===== src/rtl/cs_cmd_rx_pkg.sv =====
// cs_cmd_rx_pkg: shared definitions for the serial chip-select receiver.
//   - FSM state encoding for the CS_READY strobe sequencer
//   - well-known chip-select codes
//   - default parameter values for cs_cmd_rx
package cs_cmd_rx_pkg;

   typedef enum logic [1:0] {
      ST_IDLE  = 2'd0,
      ST_SETUP = 2'd1,
      ST_HIGH  = 2'd2,
      ST_HOLD  = 2'd3
   } cs_state_e;

   localparam logic [4:0] CS_NONE    = 5'h00;
   localparam logic [4:0] CS_FLASH   = 5'h1d;
   localparam logic [4:0] CS_MAX3421 = 5'h1e;

   localparam int DEF_CS_IN_WIDTH       = 5;
   localparam int DEF_READY_HIGH_CYCLES = 4;
   localparam int DEF_HOLD_CYCLES       = 4;
   localparam int DEF_TIMEOUT_CYCLES    = 10000;
   localparam int DEF_ERR_CNT_WIDTH     = 8;

endpackage


===== src/rtl/cs_cmd_rx_sync_edge.sv =====
// sync_edge: two-flop synchronizer plus a history flop for rising-edge detect.
//   clk      in  system clock
//   reset    in  synchronous active-high reset
//   async_in in  asynchronous pin
//   sync_out out synchronized level (second stage)
//   rise     out high for one cycle when the synchronized level goes 0->1
module sync_edge (
   input  logic clk,
   input  logic reset,
   input  logic async_in,
   output logic sync_out,
   output logic rise
);

   logic s1_q, s1_d;
   logic s2_q, s2_d;
   logic hist_q, hist_d;

   always_comb begin
      s1_d   = async_in;
      s2_d   = s1_q;
      hist_d = s2_q;
   end

   always_ff @(posedge clk) begin
      if (reset) begin
         s1_q   <= 1'b0;
         s2_q   <= 1'b0;
         hist_q <= 1'b0;
      end else begin
         s1_q   <= s1_d;
         s2_q   <= s2_d;
         hist_q <= hist_d;
      end
   end

   assign sync_out = s2_q;
   assign rise     = s2_q & ~hist_q;

endmodule


===== src/rtl/cs_cmd_rx.sv =====
// cs_cmd_rx: serial chip-select command receiver.
// Synchronizes the MCU's sclk/sdi/latch pins, deserializes a CS_IN_WIDTH-bit
// code (MSB first), frames it on the latch rise and hands it to the decoder as
// a registered cs value followed by a stretched CS_READY strobe.
//   clk, reset        system clock, synchronous active-high reset
//   cs_sclk/sdi/latch async serial pins from the MCU
//   cs                registered select code (changes only on IDLE->SETUP)
//   CS_READY          strobe, high READY_HIGH_CYCLES, rises 1 cycle after cs
//   busy              sequencer active or a frame waiting
//   frame_err         1-cycle pulse: bad bit count, timeout or overrun
//   err_cnt           saturating count of frame_err pulses
module cs_cmd_rx
   import cs_cmd_rx_pkg::*;
#(
   parameter int CS_IN_WIDTH       = DEF_CS_IN_WIDTH,
   parameter int READY_HIGH_CYCLES = DEF_READY_HIGH_CYCLES,
   parameter int HOLD_CYCLES       = DEF_HOLD_CYCLES,
   parameter int TIMEOUT_CYCLES    = DEF_TIMEOUT_CYCLES,
   parameter int ERR_CNT_WIDTH     = DEF_ERR_CNT_WIDTH
) (
   input  logic                     clk,
   input  logic                     reset,
   input  logic                     cs_sclk,
   input  logic                     cs_sdi,
   input  logic                     cs_latch,
   output logic [CS_IN_WIDTH-1:0]   cs,
   output logic                     CS_READY,
   output logic                     busy,
   output logic                     frame_err,
   output logic [ERR_CNT_WIDTH-1:0] err_cnt
);

   localparam int BCW  = $clog2(CS_IN_WIDTH + 2);
   localparam int TCW  = $clog2(TIMEOUT_CYCLES + 1);
   localparam int FMAX = (READY_HIGH_CYCLES > HOLD_CYCLES) ? READY_HIGH_CYCLES : HOLD_CYCLES;
   localparam int FCW  = $clog2(FMAX + 1);

   // synchronized pins
   logic sclk_s, sclk_rise, sdi_s, sdi_rise, latch_s, latch_rise;
   logic unused_sync;

   sync_edge u_sync_sclk  (.clk(clk), .reset(reset), .async_in(cs_sclk),  .sync_out(sclk_s),  .rise(sclk_rise));
   sync_edge u_sync_sdi   (.clk(clk), .reset(reset), .async_in(cs_sdi),   .sync_out(sdi_s),   .rise(sdi_rise));
   sync_edge u_sync_latch (.clk(clk), .reset(reset), .async_in(cs_latch), .sync_out(latch_s), .rise(latch_rise));

   assign unused_sync = sclk_s ^ sdi_rise ^ latch_s;

   // deserializer / framer state
   logic [CS_IN_WIDTH-1:0]   sr_q, sr_d;
   logic [BCW-1:0]           bit_cnt_q, bit_cnt_d;
   logic                     tmo_act_q, tmo_act_d;
   logic [TCW-1:0]           tmo_cnt_q, tmo_cnt_d;
   logic                     pending_q, pending_d;
   logic [CS_IN_WIDTH-1:0]   pending_code_q, pending_code_d;
   logic                     ferr_q, ferr_d;
   logic [ERR_CNT_WIDTH-1:0] err_cnt_q, err_cnt_d;

   // strobe sequencer state
   cs_state_e                state_q, state_d;
   logic [FCW-1:0]           fsm_cnt_q, fsm_cnt_d;
   logic [CS_IN_WIDTH-1:0]   cs_q, cs_d;
   logic                     ready_q, ready_d;

   logic                     consume;

   assign consume = (state_q == ST_IDLE) && pending_q;

   // framer: shift, count, timeout, latch commit
   always_comb begin
      sr_d           = sr_q;
      bit_cnt_d      = bit_cnt_q;
      tmo_act_d      = tmo_act_q;
      tmo_cnt_d      = tmo_cnt_q;
      pending_d      = pending_q;
      pending_code_d = pending_code_q;
      ferr_d         = 1'b0;
      err_cnt_d      = err_cnt_q;

      if (consume)
         pending_d = 1'b0;

      if (tmo_act_q)
         tmo_cnt_d = tmo_cnt_q + 1'b1;

      if (sclk_rise) begin
         sr_d      = {sr_q[CS_IN_WIDTH-2:0], sdi_s};
         tmo_act_d = 1'b1;
         if (bit_cnt_q != BCW'(CS_IN_WIDTH + 1))
            bit_cnt_d = bit_cnt_q + 1'b1;
      end

      // Latch uses the post-shift count and beats a same-cycle timeout.
      if (latch_rise) begin
         if (bit_cnt_d == BCW'(CS_IN_WIDTH)) begin
            pending_code_d = sr_d;
            pending_d      = 1'b1;
            // overrun only if the old frame is not leaving this very cycle
            if (pending_q && !consume)
               ferr_d = 1'b1;
         end else begin
            ferr_d = 1'b1;
         end
         bit_cnt_d = '0;
         tmo_act_d = 1'b0;
         tmo_cnt_d = '0;
      end else if (tmo_act_q && (tmo_cnt_q == TCW'(TIMEOUT_CYCLES - 1))) begin
         sr_d      = '0;
         bit_cnt_d = '0;
         tmo_act_d = 1'b0;
         tmo_cnt_d = '0;
         ferr_d    = 1'b1;
      end

      if (ferr_d && (err_cnt_q != {ERR_CNT_WIDTH{1'b1}}))
         err_cnt_d = err_cnt_q + 1'b1;
   end

   // sequencer: cs load, setup cycle, stretched strobe, hold
   always_comb begin
      state_d   = state_q;
      fsm_cnt_d = fsm_cnt_q;
      cs_d      = cs_q;
      ready_d   = ready_q;
      case (state_q)
         ST_IDLE: begin
            if (pending_q) begin
               cs_d    = pending_code_q;
               state_d = ST_SETUP;
            end
         end
         ST_SETUP: begin
            ready_d   = 1'b1;
            fsm_cnt_d = '0;
            state_d   = ST_HIGH;
         end
         ST_HIGH: begin
            if (fsm_cnt_q == FCW'(READY_HIGH_CYCLES - 1)) begin
               ready_d   = 1'b0;
               fsm_cnt_d = '0;
               state_d   = ST_HOLD;
            end else begin
               fsm_cnt_d = fsm_cnt_q + 1'b1;
            end
         end
         ST_HOLD: begin
            if (fsm_cnt_q == FCW'(HOLD_CYCLES - 1)) begin
               fsm_cnt_d = '0;
               state_d   = ST_IDLE;
            end else begin
               fsm_cnt_d = fsm_cnt_q + 1'b1;
            end
         end
         default: begin
            ready_d = 1'b0;
            state_d = ST_IDLE;
         end
      endcase
   end

   always_ff @(posedge clk) begin
      if (reset) begin
         sr_q           <= '0;
         bit_cnt_q      <= '0;
         tmo_act_q      <= 1'b0;
         tmo_cnt_q      <= '0;
         pending_q      <= 1'b0;
         pending_code_q <= '0;
         ferr_q         <= 1'b0;
         err_cnt_q      <= '0;
         state_q        <= ST_IDLE;
         fsm_cnt_q      <= '0;
         cs_q           <= '0;
         ready_q        <= 1'b0;
      end else begin
         sr_q           <= sr_d;
         bit_cnt_q      <= bit_cnt_d;
         tmo_act_q      <= tmo_act_d;
         tmo_cnt_q      <= tmo_cnt_d;
         pending_q      <= pending_d;
         pending_code_q <= pending_code_d;
         ferr_q         <= ferr_d;
         err_cnt_q      <= err_cnt_d;
         state_q        <= state_d;
         fsm_cnt_q      <= fsm_cnt_d;
         cs_q           <= cs_d;
         ready_q        <= ready_d;
      end
   end

   assign cs        = cs_q;
   assign CS_READY  = ready_q;
   assign busy      = (state_q != ST_IDLE) || pending_q;
   assign frame_err = ferr_q;
   assign err_cnt   = err_cnt_q;

endmodule

===== config.mk =====
export PLATFORM = ihp-sg13g2
export DESIGN_NAME = cs_cmd_rx
export DESIGN_NICKNAME = d
export VERILOG_FILES = /design/src/rtl/cs_cmd_rx_pkg.sv /design/src/rtl/cs_cmd_rx_sync_edge.sv /design/src/rtl/cs_cmd_rx.sv
export SDC_FILE = /design/constraint.sdc
export NUM_CORES = 1
export LEC_CHECK = 0
export ABC_AREA = 1
export BUFFER_PORTS_ARGS = -buffer_cell sg13g2_buf_2
export CELL_PAD_IN_SITES_DETAIL_PLACEMENT = 2
export CELL_PAD_IN_SITES_GLOBAL_PLACEMENT = 2
export CORE_ASPECT_RATIO = 1.75
export CORE_MARGIN = 20
export CORE_UTILIZATION = 40
export CTS_BUF_LIST = sg13g2_buf_8
export CTS_CLUSTER_SIZE = 8
export DETAILED_ROUTE_END_ITERATION = 12
export HOLD_SLACK_MARGIN = 0.03
export PLACE_DENSITY_LB_ADDON = 0.1
export RECOVER_POWER = 50
export SLEW_MARGIN = 40
export SYNTH_ARGS = -nofsm -noshare
export SYNTH_HDL_FRONTEND = slang
export SYNTH_SLANG_ARGS = --single-unit
export TNS_END_PERCENT = 20

===== constraint.sdc =====
create_clock -name clk -period 1.6 [get_ports clk]
set_clock_uncertainty 0.2 [all_clocks]
set_input_delay 0.32 -clock clk [delete_from_list [all_inputs] [get_ports clk]]
set_output_delay 0.32 -clock clk [all_outputs]
set_load 0.01 [all_outputs]

==> results.cfg, run 1 <==
[run_status]
outcome = complete, but fails checks
violations = max-fanout violations

[placement]
portBuffers = 20
dp.cells = 371
gp_congestion = 0.4685
place_hpwl_um = 6289
dpl_cell_area_mm2 = 0.005338

[clocking]
cts_htree_levels = 4
root_buffer = buf_8
clock-sinks = 57
cts-buffers-inserted = 17
clock_latency_ps = 220
cts_tree = built
cts_buffer_depth = 2
clk_pin_slew_ps = 30

[pwr]
intPower_mw = 2.761
seqPwrFrac_pct = 60.4
leakagePower_nw = 357.2
netSwitchingFraction_pct = 14.85
clkPwrFrac_pct = 37.3
total_power_mw = 3.243
peakVddDrop_uv = 3200
powerDensity_mw_per_mm2 = 556.4
p_comb_share_pct = 2.4
switching_power_uw = 481.5

[setup_path]
critical_path_required_ps = 1500
timing_worst_setup_path_type = flip-flop to flip-flop
r2r-start = tmo_cnt_q[11]
reg2reg_depth = 7
worstPathArrival_ps = 1350
rr_endpoint = err_cnt[5]
start_kind = flip-flop
reg2reg_setup_slack_ps = 150
end_kind = flip-flop
critPathMaxFanout = 6

[finish]
drive_gt1_share_pct = 11.00
area_growth_pct = 24.50
final_nets = 400
final_cells = 400
final_cell_mix = 57 x tiehi, 56 x dfrbpq_1, 44 x nor2_1, 42 x inv_1, 30 x buf_1
final_common_cell = tiehi
design_area_mm2 = 0.005828
diodes = 0
fin_util_pct = 51.07

[drt]
wl_metal4_um = 56
wl_metal2_um = 5443
vias_per_cell = 4.920
wl_per_cell_um = 20.59
dr.first_iter.drc_count = 99
drtAntennaViolNets = 0
drt_wl_total_um = 8236
vias = 1968
drc = 0
metal3_length_um = 2736
dr.pass1.iters = 4

[sta]
rsz0062_at_grt = true
slew_violations = 0
setup_viol = 0
relSlewSlack_pct = 89.35
fin_crit_ps = 1453
worst_slew_pin_slew_ps = 266.9
final.period_utilization_pct = 90.83
drv_fanout = 1
hold_violations = 0
max_freq_mhz = 688.1

[floorplanning]
core_area_mm2 = 0.01141
start_util_pct = 41.02
die_y_um = 183.1
fp-row-count = 37
die_x_um = 121.8
io_pins = 21
taps = 0
dieArea_mm2 = 0.02230

[synthesis]
ys_ff_latch = 57
syn-instance-count = 284
ys_types = 29
syn_area_per_cell_um2 = 16.48
syn_area_mm2 = 0.004681
synth-seq-area-share_pct = 59.65
ys_warn_count = 1
ys.flop_type = dfrbpq_1

[grt]
grt_max_degree = 17
track_usage_pct = 5.690
grt_pass1_wl_um = 13690
gr-total-overflow = 0
antenna_found_initial = 0
grt_pass1_vias = 2195

[hold_path]
hold_depth = 1
min-delay-start = u_sync_latch.s1_q
min_to = u_sync_latch.sync_out
hp-class = flip-flop to flip-flop

[flow_run]
maxCapViolCount = 0
[cell families after synthesis]
| logic type | synth area share, % |
|---|---|
| simple gates | 25.08 |
| flops | 59.65 |
| buf+inv | 5.969 |
| compound gates | 8.217 |
| xor+xnor | 0.9302 |
| other cells | 0.1550 |
[area by class of cell]
cell class / instances / area [um2]
clock buffer: 17 / 401.0
clock inverter: 7 / 38.10
fill: 770 / 5585
inverter: 37 / 205.0
multi-input combinational: 181 / 1609
sequential: 57 / 2794
tie: 57 / 413.7
timing repair buffer: 44 / 366.5
[metrics by stage]
| step | setup TNS, ps | hold slack (ps) | worst slack, ps |
|---|---|---|---|
| after CTS | 0 | 59.64 | 35.42 |
| after global placement | 0 | 48.38 | 123.7 |
| after floorplan | 0 | 46.36 | 220.7 |
| final | 0 | 56.97 | 146.8 |
| after global routing | -18.10 | 65.71 | -18.10 |
| after detailed placement | 0 | 51.21 | 86.25 |
[metal layers]
metal | global-route usage [%] | vias up | part of all wire [%]
Metal1 | - | 1135 | -
Metal2 | 16.43 | 821 | 66
Metal3 | 7.255 | 12 | 33
Metal4 | 0 | 0 | 0.68
Metal5 | 0 | - | 0
[registers in the layout (all words and copies together) (netlist names)]
name,flops
tmo_cnt_q,14
err_cnt,8
cs,5
pending_code_q,5
sr_q,5
bit_cnt_q,3
fsm_cnt_q,3
state_q,2
CS_READY,1
frame_err,1
pending_q,1
tmo_act_q,1
u_sync_latch.hist_q,1
u_sync_latch.s1_q,1
u_sync_latch.sync_out,1
u_sync_sclk.hist_q,1
u_sync_sclk.s1_q,1
u_sync_sclk.sync_out,1
u_sync_sdi.s1_q,1
u_sync_sdi.sync_out,1
[power by group through the flow]
stage,Sequential (mW),Combinational (mW),Clock [mW]
after floorplan,1.97,0.0497,0
after global placement,1.97,0.0696,0
after detailed placement,1.97,0.0710,0
after CTS,1.96,0.0757,1.24
after global routing,1.96,0.0899,1.31
final,1.96,0.0776,1.21
[worst max-delay path by stage]
stage	slack (ps)	cells past startpoint	startpoint	to
after floorplan	220	11	err_cnt[0]	err_cnt[0]
after global placement	120	12	err_cnt[0]	err_cnt[3]
after detailed placement	90	11	err_cnt[0]	err_cnt[6]
after global routing	-20	10	u_sync_sclk.sync_out	err_cnt[5]
after CTS	40	11	err_cnt[0]	err_cnt[6]
final	150	7	tmo_cnt_q[11]	err_cnt[5]
[critical path, cell delays in order (launching register included)]
cell	delay, ps
dfrbpq_1	190
inv_1	60
and3_1	150
nand4_1	190
nand2_2	110
buf_1	160
nand4_1	160
a21oi_1	100
[cells in the mapped netlist, types with 2 or more instances]
cell / number / area share [%]
dfrbpq_1: 57 / 60
nor2_1: 44 / 6.8
inv_1: 35 / 4.1
nand2_1: 25 / 3.9
a21oi_1: 20 / 3.9
o21ai_1: 18 / 3.5
nor2b_1: 17 / 3.3
nor3_1: 17 / 3.3
nand4_1: 11 / 2.6
buf_1: 5 / 0.78
nand2_2: 4 / 0.93
nand3_1: 4 / 0.78
nand2b_1: 3 / 0.58
nor2_2: 3 / 0.70
a21o_1: 2 / 0.54
and2_1: 2 / 0.39
buf_4: 2 / 0.62
inv_2: 2 / 0.31
nor2b_2: 2 / 0.54
xnor2_1: 2 / 0.62
[repair_timing]
item | CTS | global route
setup buffers | 0 | 2
endpoints found under the hold margin | 3 | 0
endpoints found under the setup margin | 0 | 7
resized for setup | 0 | 5
hold buffers | 3 | 0
Note: power is estimated with default switching activity, not from simulation.
==> run 2, diff against run 1 <==
--- a/config.mk
+++ b/config.mk
@@ -6,7 +6,6 @@
 export NUM_CORES = 1
 export LEC_CHECK = 0
 export ABC_AREA = 1
-export BUFFER_PORTS_ARGS = -buffer_cell sg13g2_buf_2
 export CELL_PAD_IN_SITES_DETAIL_PLACEMENT = 2
 export CELL_PAD_IN_SITES_GLOBAL_PLACEMENT = 2
 export CORE_ASPECT_RATIO = 1.75
@@ -15,6 +14,7 @@
 export CTS_BUF_LIST = sg13g2_buf_8
 export CTS_CLUSTER_SIZE = 8
 export DETAILED_ROUTE_END_ITERATION = 12
+export DONT_BUFFER_PORTS = 1
 export HOLD_SLACK_MARGIN = 0.03
 export PLACE_DENSITY_LB_ADDON = 0.1
 export RECOVER_POWER = 50
==> results.cfg, run 2 (synthesis gave the netlist of run 1 again) <==
[drt]
wl_per_cell_um = 21.17
metal3_length_um = 2753
wl_metal2_um = 5391
drt_wl_total_um = 8173
vias_per_cell = 5.080
wl_metal4_um = 28
dr.first_iter.drc_count = 45
drc = 0
drtAntennaViolNets = 0
vias = 1961
dr.pass1.iters = 4

[pwr]
switching_power_uw = 469.9
intPower_mw = 2.760
peakVddDrop_uv = 4112
powerDensity_mw_per_mm2 = 563.9
netSwitchingFraction_pct = 14.55
p_comb_share_pct = 2.4
seqPwrFrac_pct = 60.6
leakagePower_nw = 365.5
clkPwrFrac_pct = 37.0

[sta]
max_freq_mhz = 656.1
fin_crit_ps = 1524
hold_violations = 0
relSlewSlack_pct = 90.26
final.period_utilization_pct = 95.25
setup_viol = 0
worst_slew_pin_slew_ps = 244.3
drv_fanout = 1
slew_violations = 0

[setup_path]
cpPeakStageDelay_ps = 370
crit_buf_inv = 4
critical_path_required_ps = 1510
crit_chain = dlygate4sd3_1 -> buf_1 -> buf_2 -> nor2b_1 -> dlygate4sd3_1
crit_top_cell = dlygate4sd3_1
cp_slowest_cell = dlygate4sd3_1
critPathTopFamily = buffers and inverters
end_kind = flip-flop
critPathMaxFanout = 8
worstPathArrival_ps = 1430
start_kind = primary input
timing_worst_setup_path_type = primary input to flip-flop

[grt]
antenna_found_initial = 0
gr-total-overflow = 0
grt_pass1_wl_um = 13260
track_usage_pct = 5.501
grt_pass1_vias = 2096
grt_max_degree = 18

[placement]
gp_congestion = 0.4641
place_hpwl_um = 6068
dpl_cell_area_mm2 = 0.005153
portBuffers = 0
dp.cells = 351

[floorplanning]
core_area_mm2 = 0.01141
fp-row-count = 37
io_pins = 21
die_y_um = 183.1
start_util_pct = 41.02
taps = 0
die_x_um = 121.8
dieArea_mm2 = 0.02230

[clocking]
clk_pin_slew_ps = 30
cts_tree = built
clock-sinks = 57
cts-buffers-inserted = 17
clock_latency_ps = 220
cts_htree_levels = 4
cts_buffer_depth = 2
root_buffer = buf_8

[finish]
final_cell_mix = 57 x dfrbpq_1, 57 x tiehi, 44 x nor2_1, 42 x inv_1, 24 x nand2_1
drive_gt1_share_pct = 9.845
fin_util_pct = 50.19
diodes = 0
area_growth_pct = 22.36
largest_reg_flops = 14
final_nets = 386
regMostFlops = tmo_cnt_q
design_area_mm2 = 0.005728
final_cells = 386

[run_status]
violations = max-fanout violations
outcome = complete, but fails checks

[flow_run]
maxCapViolCount = 0

[hold_path]
hp-class = primary input to flip-flop
run 2: area by class of cell:
type,count,area [um2]
inverter,37,205.0
multi-input combinational,181,1615
timing repair buffer,30,263.1
tie,57,413.7
sequential,57,2792
fill,758,5685
clock buffer,17,401.0
clock inverter,7,38.10
run 2: metrics by stage:
step | hold WS (ps) | setup TNS [ps] | total power [mW] | worst slack, ps
after global routing | 69.21 | -80.46 | 3.341 | -38.06
after floorplan | 46.36 | 0 | 2.021 | 220.7
after global placement | 45.82 | 0 | 2.034 | 107.2
final | 52.43 | 0 | 3.230 | 75.94
after CTS | 44.82 | 0 | 3.255 | 20.11
after detailed placement | 50.76 | 0 | 2.035 | 52.87
run 2: repair_timing:
item / 4_1_cts / 5_1_grt
hold buffers: 4 / 0
setup buffers: 0 / 5
gates resized for setup: 0 / 7
endpoints found under the hold margin: 17 / 0
setup endpoints to repair: 0 / 18
run 2: worst paths after layout:
path	from	end	slack (ps)	cells after the start
setup / recovery	reset	u_sync_latch.s1_q	80	5
hold / removal	reset	tmo_cnt_q[10]	50	3
setup reg to reg	tmo_act_q	err_cnt[2]	110	9
hold reg to reg	u_sync_latch.s1_q	u_sync_latch.sync_out	60	1
run 2: worst reg2reg max path: cells and delay by family (launching register included):
family,cells,stage delay [ps]
buffers and inverters,2,190
AND/OR/NAND/NOR,7,760
flip-flops,1,220
run 2: power by group through the flow:
stage / Combinational [mW] / Sequential (mW) / Clock, mW
floorplan: 0.0497 / 1.97 / 0
finish: 0.0771 / 1.96 / 1.20
global placement: 0.0613 / 1.97 / 0
CTS: 0.0732 / 1.96 / 1.23
detailed placement: 0.0628 / 1.97 / 0
global route: 0.0894 / 1.96 / 1.30
run 2: per-layer routing:
layer   GRT usage (%)  vias to the layer above  share of wire (%)
Metal3          7.090                        8                 34
Metal1              -                     1111                  -
Metal2          15.79                      842                 66
Metal4              0                        0               0.34
Metal5              0                        -                  0
==> run 3, diff against run 2 <==
--- a/config.mk
+++ b/config.mk
@@ -10,12 +10,13 @@
 export CELL_PAD_IN_SITES_GLOBAL_PLACEMENT = 2
 export CORE_ASPECT_RATIO = 1.75
 export CORE_MARGIN = 20
-export CORE_UTILIZATION = 40
+export CORE_UTILIZATION = 38
 export CTS_BUF_LIST = sg13g2_buf_8
 export CTS_CLUSTER_SIZE = 8
 export DETAILED_ROUTE_END_ITERATION = 12
 export DONT_BUFFER_PORTS = 1
 export HOLD_SLACK_MARGIN = 0.03
+export MAX_ROUTING_LAYER = Metal4
 export PLACE_DENSITY_LB_ADDON = 0.1
 export RECOVER_POWER = 50
 export SLEW_MARGIN = 40
==> constraint.sdc (replaced) <==
create_clock -name clk -period 1.4 [get_ports clk]
set_clock_uncertainty 0.2 [all_clocks]
set_input_delay 0.28 -clock clk [delete_from_list [all_inputs] [get_ports clk]]
set_output_delay 0.28 -clock clk [all_outputs]
set_load 0.01 [all_outputs]
==> results.cfg, run 3 (synthesis gave the netlist of run 1 again) <==
[setup_path]
worst-path-stages = 10
cp_slowest_cell = dfrbpq_1
start_kind = flip-flop
critPathTopFamily = simple AND/OR/NAND/NOR gates
reg2reg_setup_slack_ps = 30
critical_path_required_ps = 1300
worstPathArrival_ps = 1270
cpPeakStageDelay_ps = 190
crit_buf_inv = 2
reg2reg_depth = 10
critPathMaxFanout = 3
crit_chain = nand2_2 -> nor2_2 -> nand4_1 -> nor3_2 -> nand3_1 -> buf_4 -> buf_1 -> nor2_2 -> nand2_2 -> a21oi_2
timing_worst_setup_path_type = flip-flop to flip-flop
end_kind = flip-flop

[sta]
rsz0062_at_grt = true
fin_crit_ps = 1369
setup_viol = 0
relSlewSlack_pct = 91.44
slew_violations = 0
worst_slew_pin_slew_ps = 214.5
hold_violations = 0
max_freq_mhz = 730.6
final.period_utilization_pct = 97.77
whs_ps = 57.35
drv_fanout = 1

[clocking]
clock-sinks = 57
cts_buffer_depth = 2
clock_latency_ps = 230
root_buffer = buf_8
cts_tree = built
clk_pin_slew_ps = 30
cts-buffers-inserted = 17
cts_htree_levels = 4

[finish]
area_growth_pct = 29.38
seq_area_mm2 = 0.002798
drive_gt1_share_pct = 16.43
design_area_mm2 = 0.006056
final_nets = 414
diodes = 0
final_common_cell = tiehi
largest_reg_flops = 14
regMostFlops = tmo_cnt_q
fillers = 794
final_cell_mix = 57 x tiehi, 54 x dfrbpq_1, 40 x buf_1, 39 x nor2_1, 39 x inv_1
multi_input_area_mm2 = 0.001684

[grt]
grt_max_degree = 18
antenna_found_initial = 0
grt_pass1_wl_um = 13940
gr-total-overflow = 0
grt_pass1_vias = 2190
track_usage_pct = 7.898

[drt]
vias_per_cell = 5.002
dr.first_iter.drc_count = 98
vias = 2071
dr.pass1.iters = 4
wl_per_cell_um = 22.03
drc = 0
drtAntennaViolNets = 0
drt_wl_total_um = 9119

[floorplanning]
start_util_pct = 39.02
core_area_mm2 = 0.01200
dieArea_mm2 = 0.02315
die_y_um = 186.8
die_x_um = 123.9
taps = 0
io_pins = 21
fp-row-count = 38

[pwr]
peakVddDrop_uv = 8030
powerDensity_mw_per_mm2 = 615.7
leakagePower_nw = 387.0
total_power_mw = 3.729

[placement]
gp_congestion = 0.5683
place_hpwl_um = 6425
dpl_cell_area_mm2 = 0.005253
portBuffers = 0

[run_status]
violations = max-fanout violations
outcome = complete, but fails checks

[hold_path]
hp-class = flip-flop to flip-flop
hold_depth = 1

[flow_run]
maxCapViolCount = 0
## run 3: changes by cell type in the layout (fill, tap and decap cells not counted), moves of 4 or more
cell | previous run | this run
nor2_1 | 44 | 39
buf_4 | 0 | 4
buf_2 | 5 | 9
nand2_2 | 5 | 10
nor2_2 | 3 | 8
buf_1 | 21 | 40
nand2_1 | 24 | 19
## run 3: final timing paths
| kind | to | startpoint |
|---|---|---|
| worst max-delay path | tmo_cnt_q[13] | tmo_cnt_q[1] |
| worst max register to register | tmo_cnt_q[13] | tmo_cnt_q[1] |
| worst min-delay path | u_sync_latch.sync_out | u_sync_latch.s1_q |
| worst min register to register | u_sync_latch.sync_out | u_sync_latch.s1_q |
## run 3: report_power, final
part / switching (mW) / internal, mW
sequential: 0.00539 / 2.23
combinational: 0.0640 / 0.0356
clock: 0.498 / 0.895
total: 0.568 / 3.16
## run 3: layout make-up
type | instances | share of cell area, %
Sequential cell | 57 | 46.20
Multi-Input combinational cell | 181 | 27.80
Timing Repair Buffer | 58 | 8.448
Tie cell | 57 | 6.830
Clock buffer | 17 | 6.621
Inverter | 37 | 3.475
Clock inverter | 7 | 0.6291
## run 3: layer usage
layer / vias to the layer above / wire [um] / GRT usage, %
Metal1: 1174 / - / -
Metal2: 882 / 6092 / 17.66
Metal3: 15 / 2937 / 6.543
Metal4: 0 / 90 / 0
Metal5: - / 0 / -
## run 3: metrics by stage
stage / instances / worst slack [ps] / utilization [%] / TNS, ps
final: 414 / 31.20 / 50.48 / 0
after global routing: 414 / -85.58 / 50.48 / -1069
after CTS: 400 / -18.00 / 48.79 / -46.48
after detailed placement: 365 / -123.5 / 43.78 / -799.1
after global placement: 365 / -52.54 / 43.78 / -263.7
after floorplan: 340 / 20.68 / - / 0
## run 3: timing repair
action | in CTS | in global routing
hold buffers | 5 | 0
gates resized for setup | 8 | 31
setup buffers | 6 | 12
setup endpoints to repair | 12 | 37
endpoints found under the hold margin | 17 | 0
pin swaps | 6 | 15
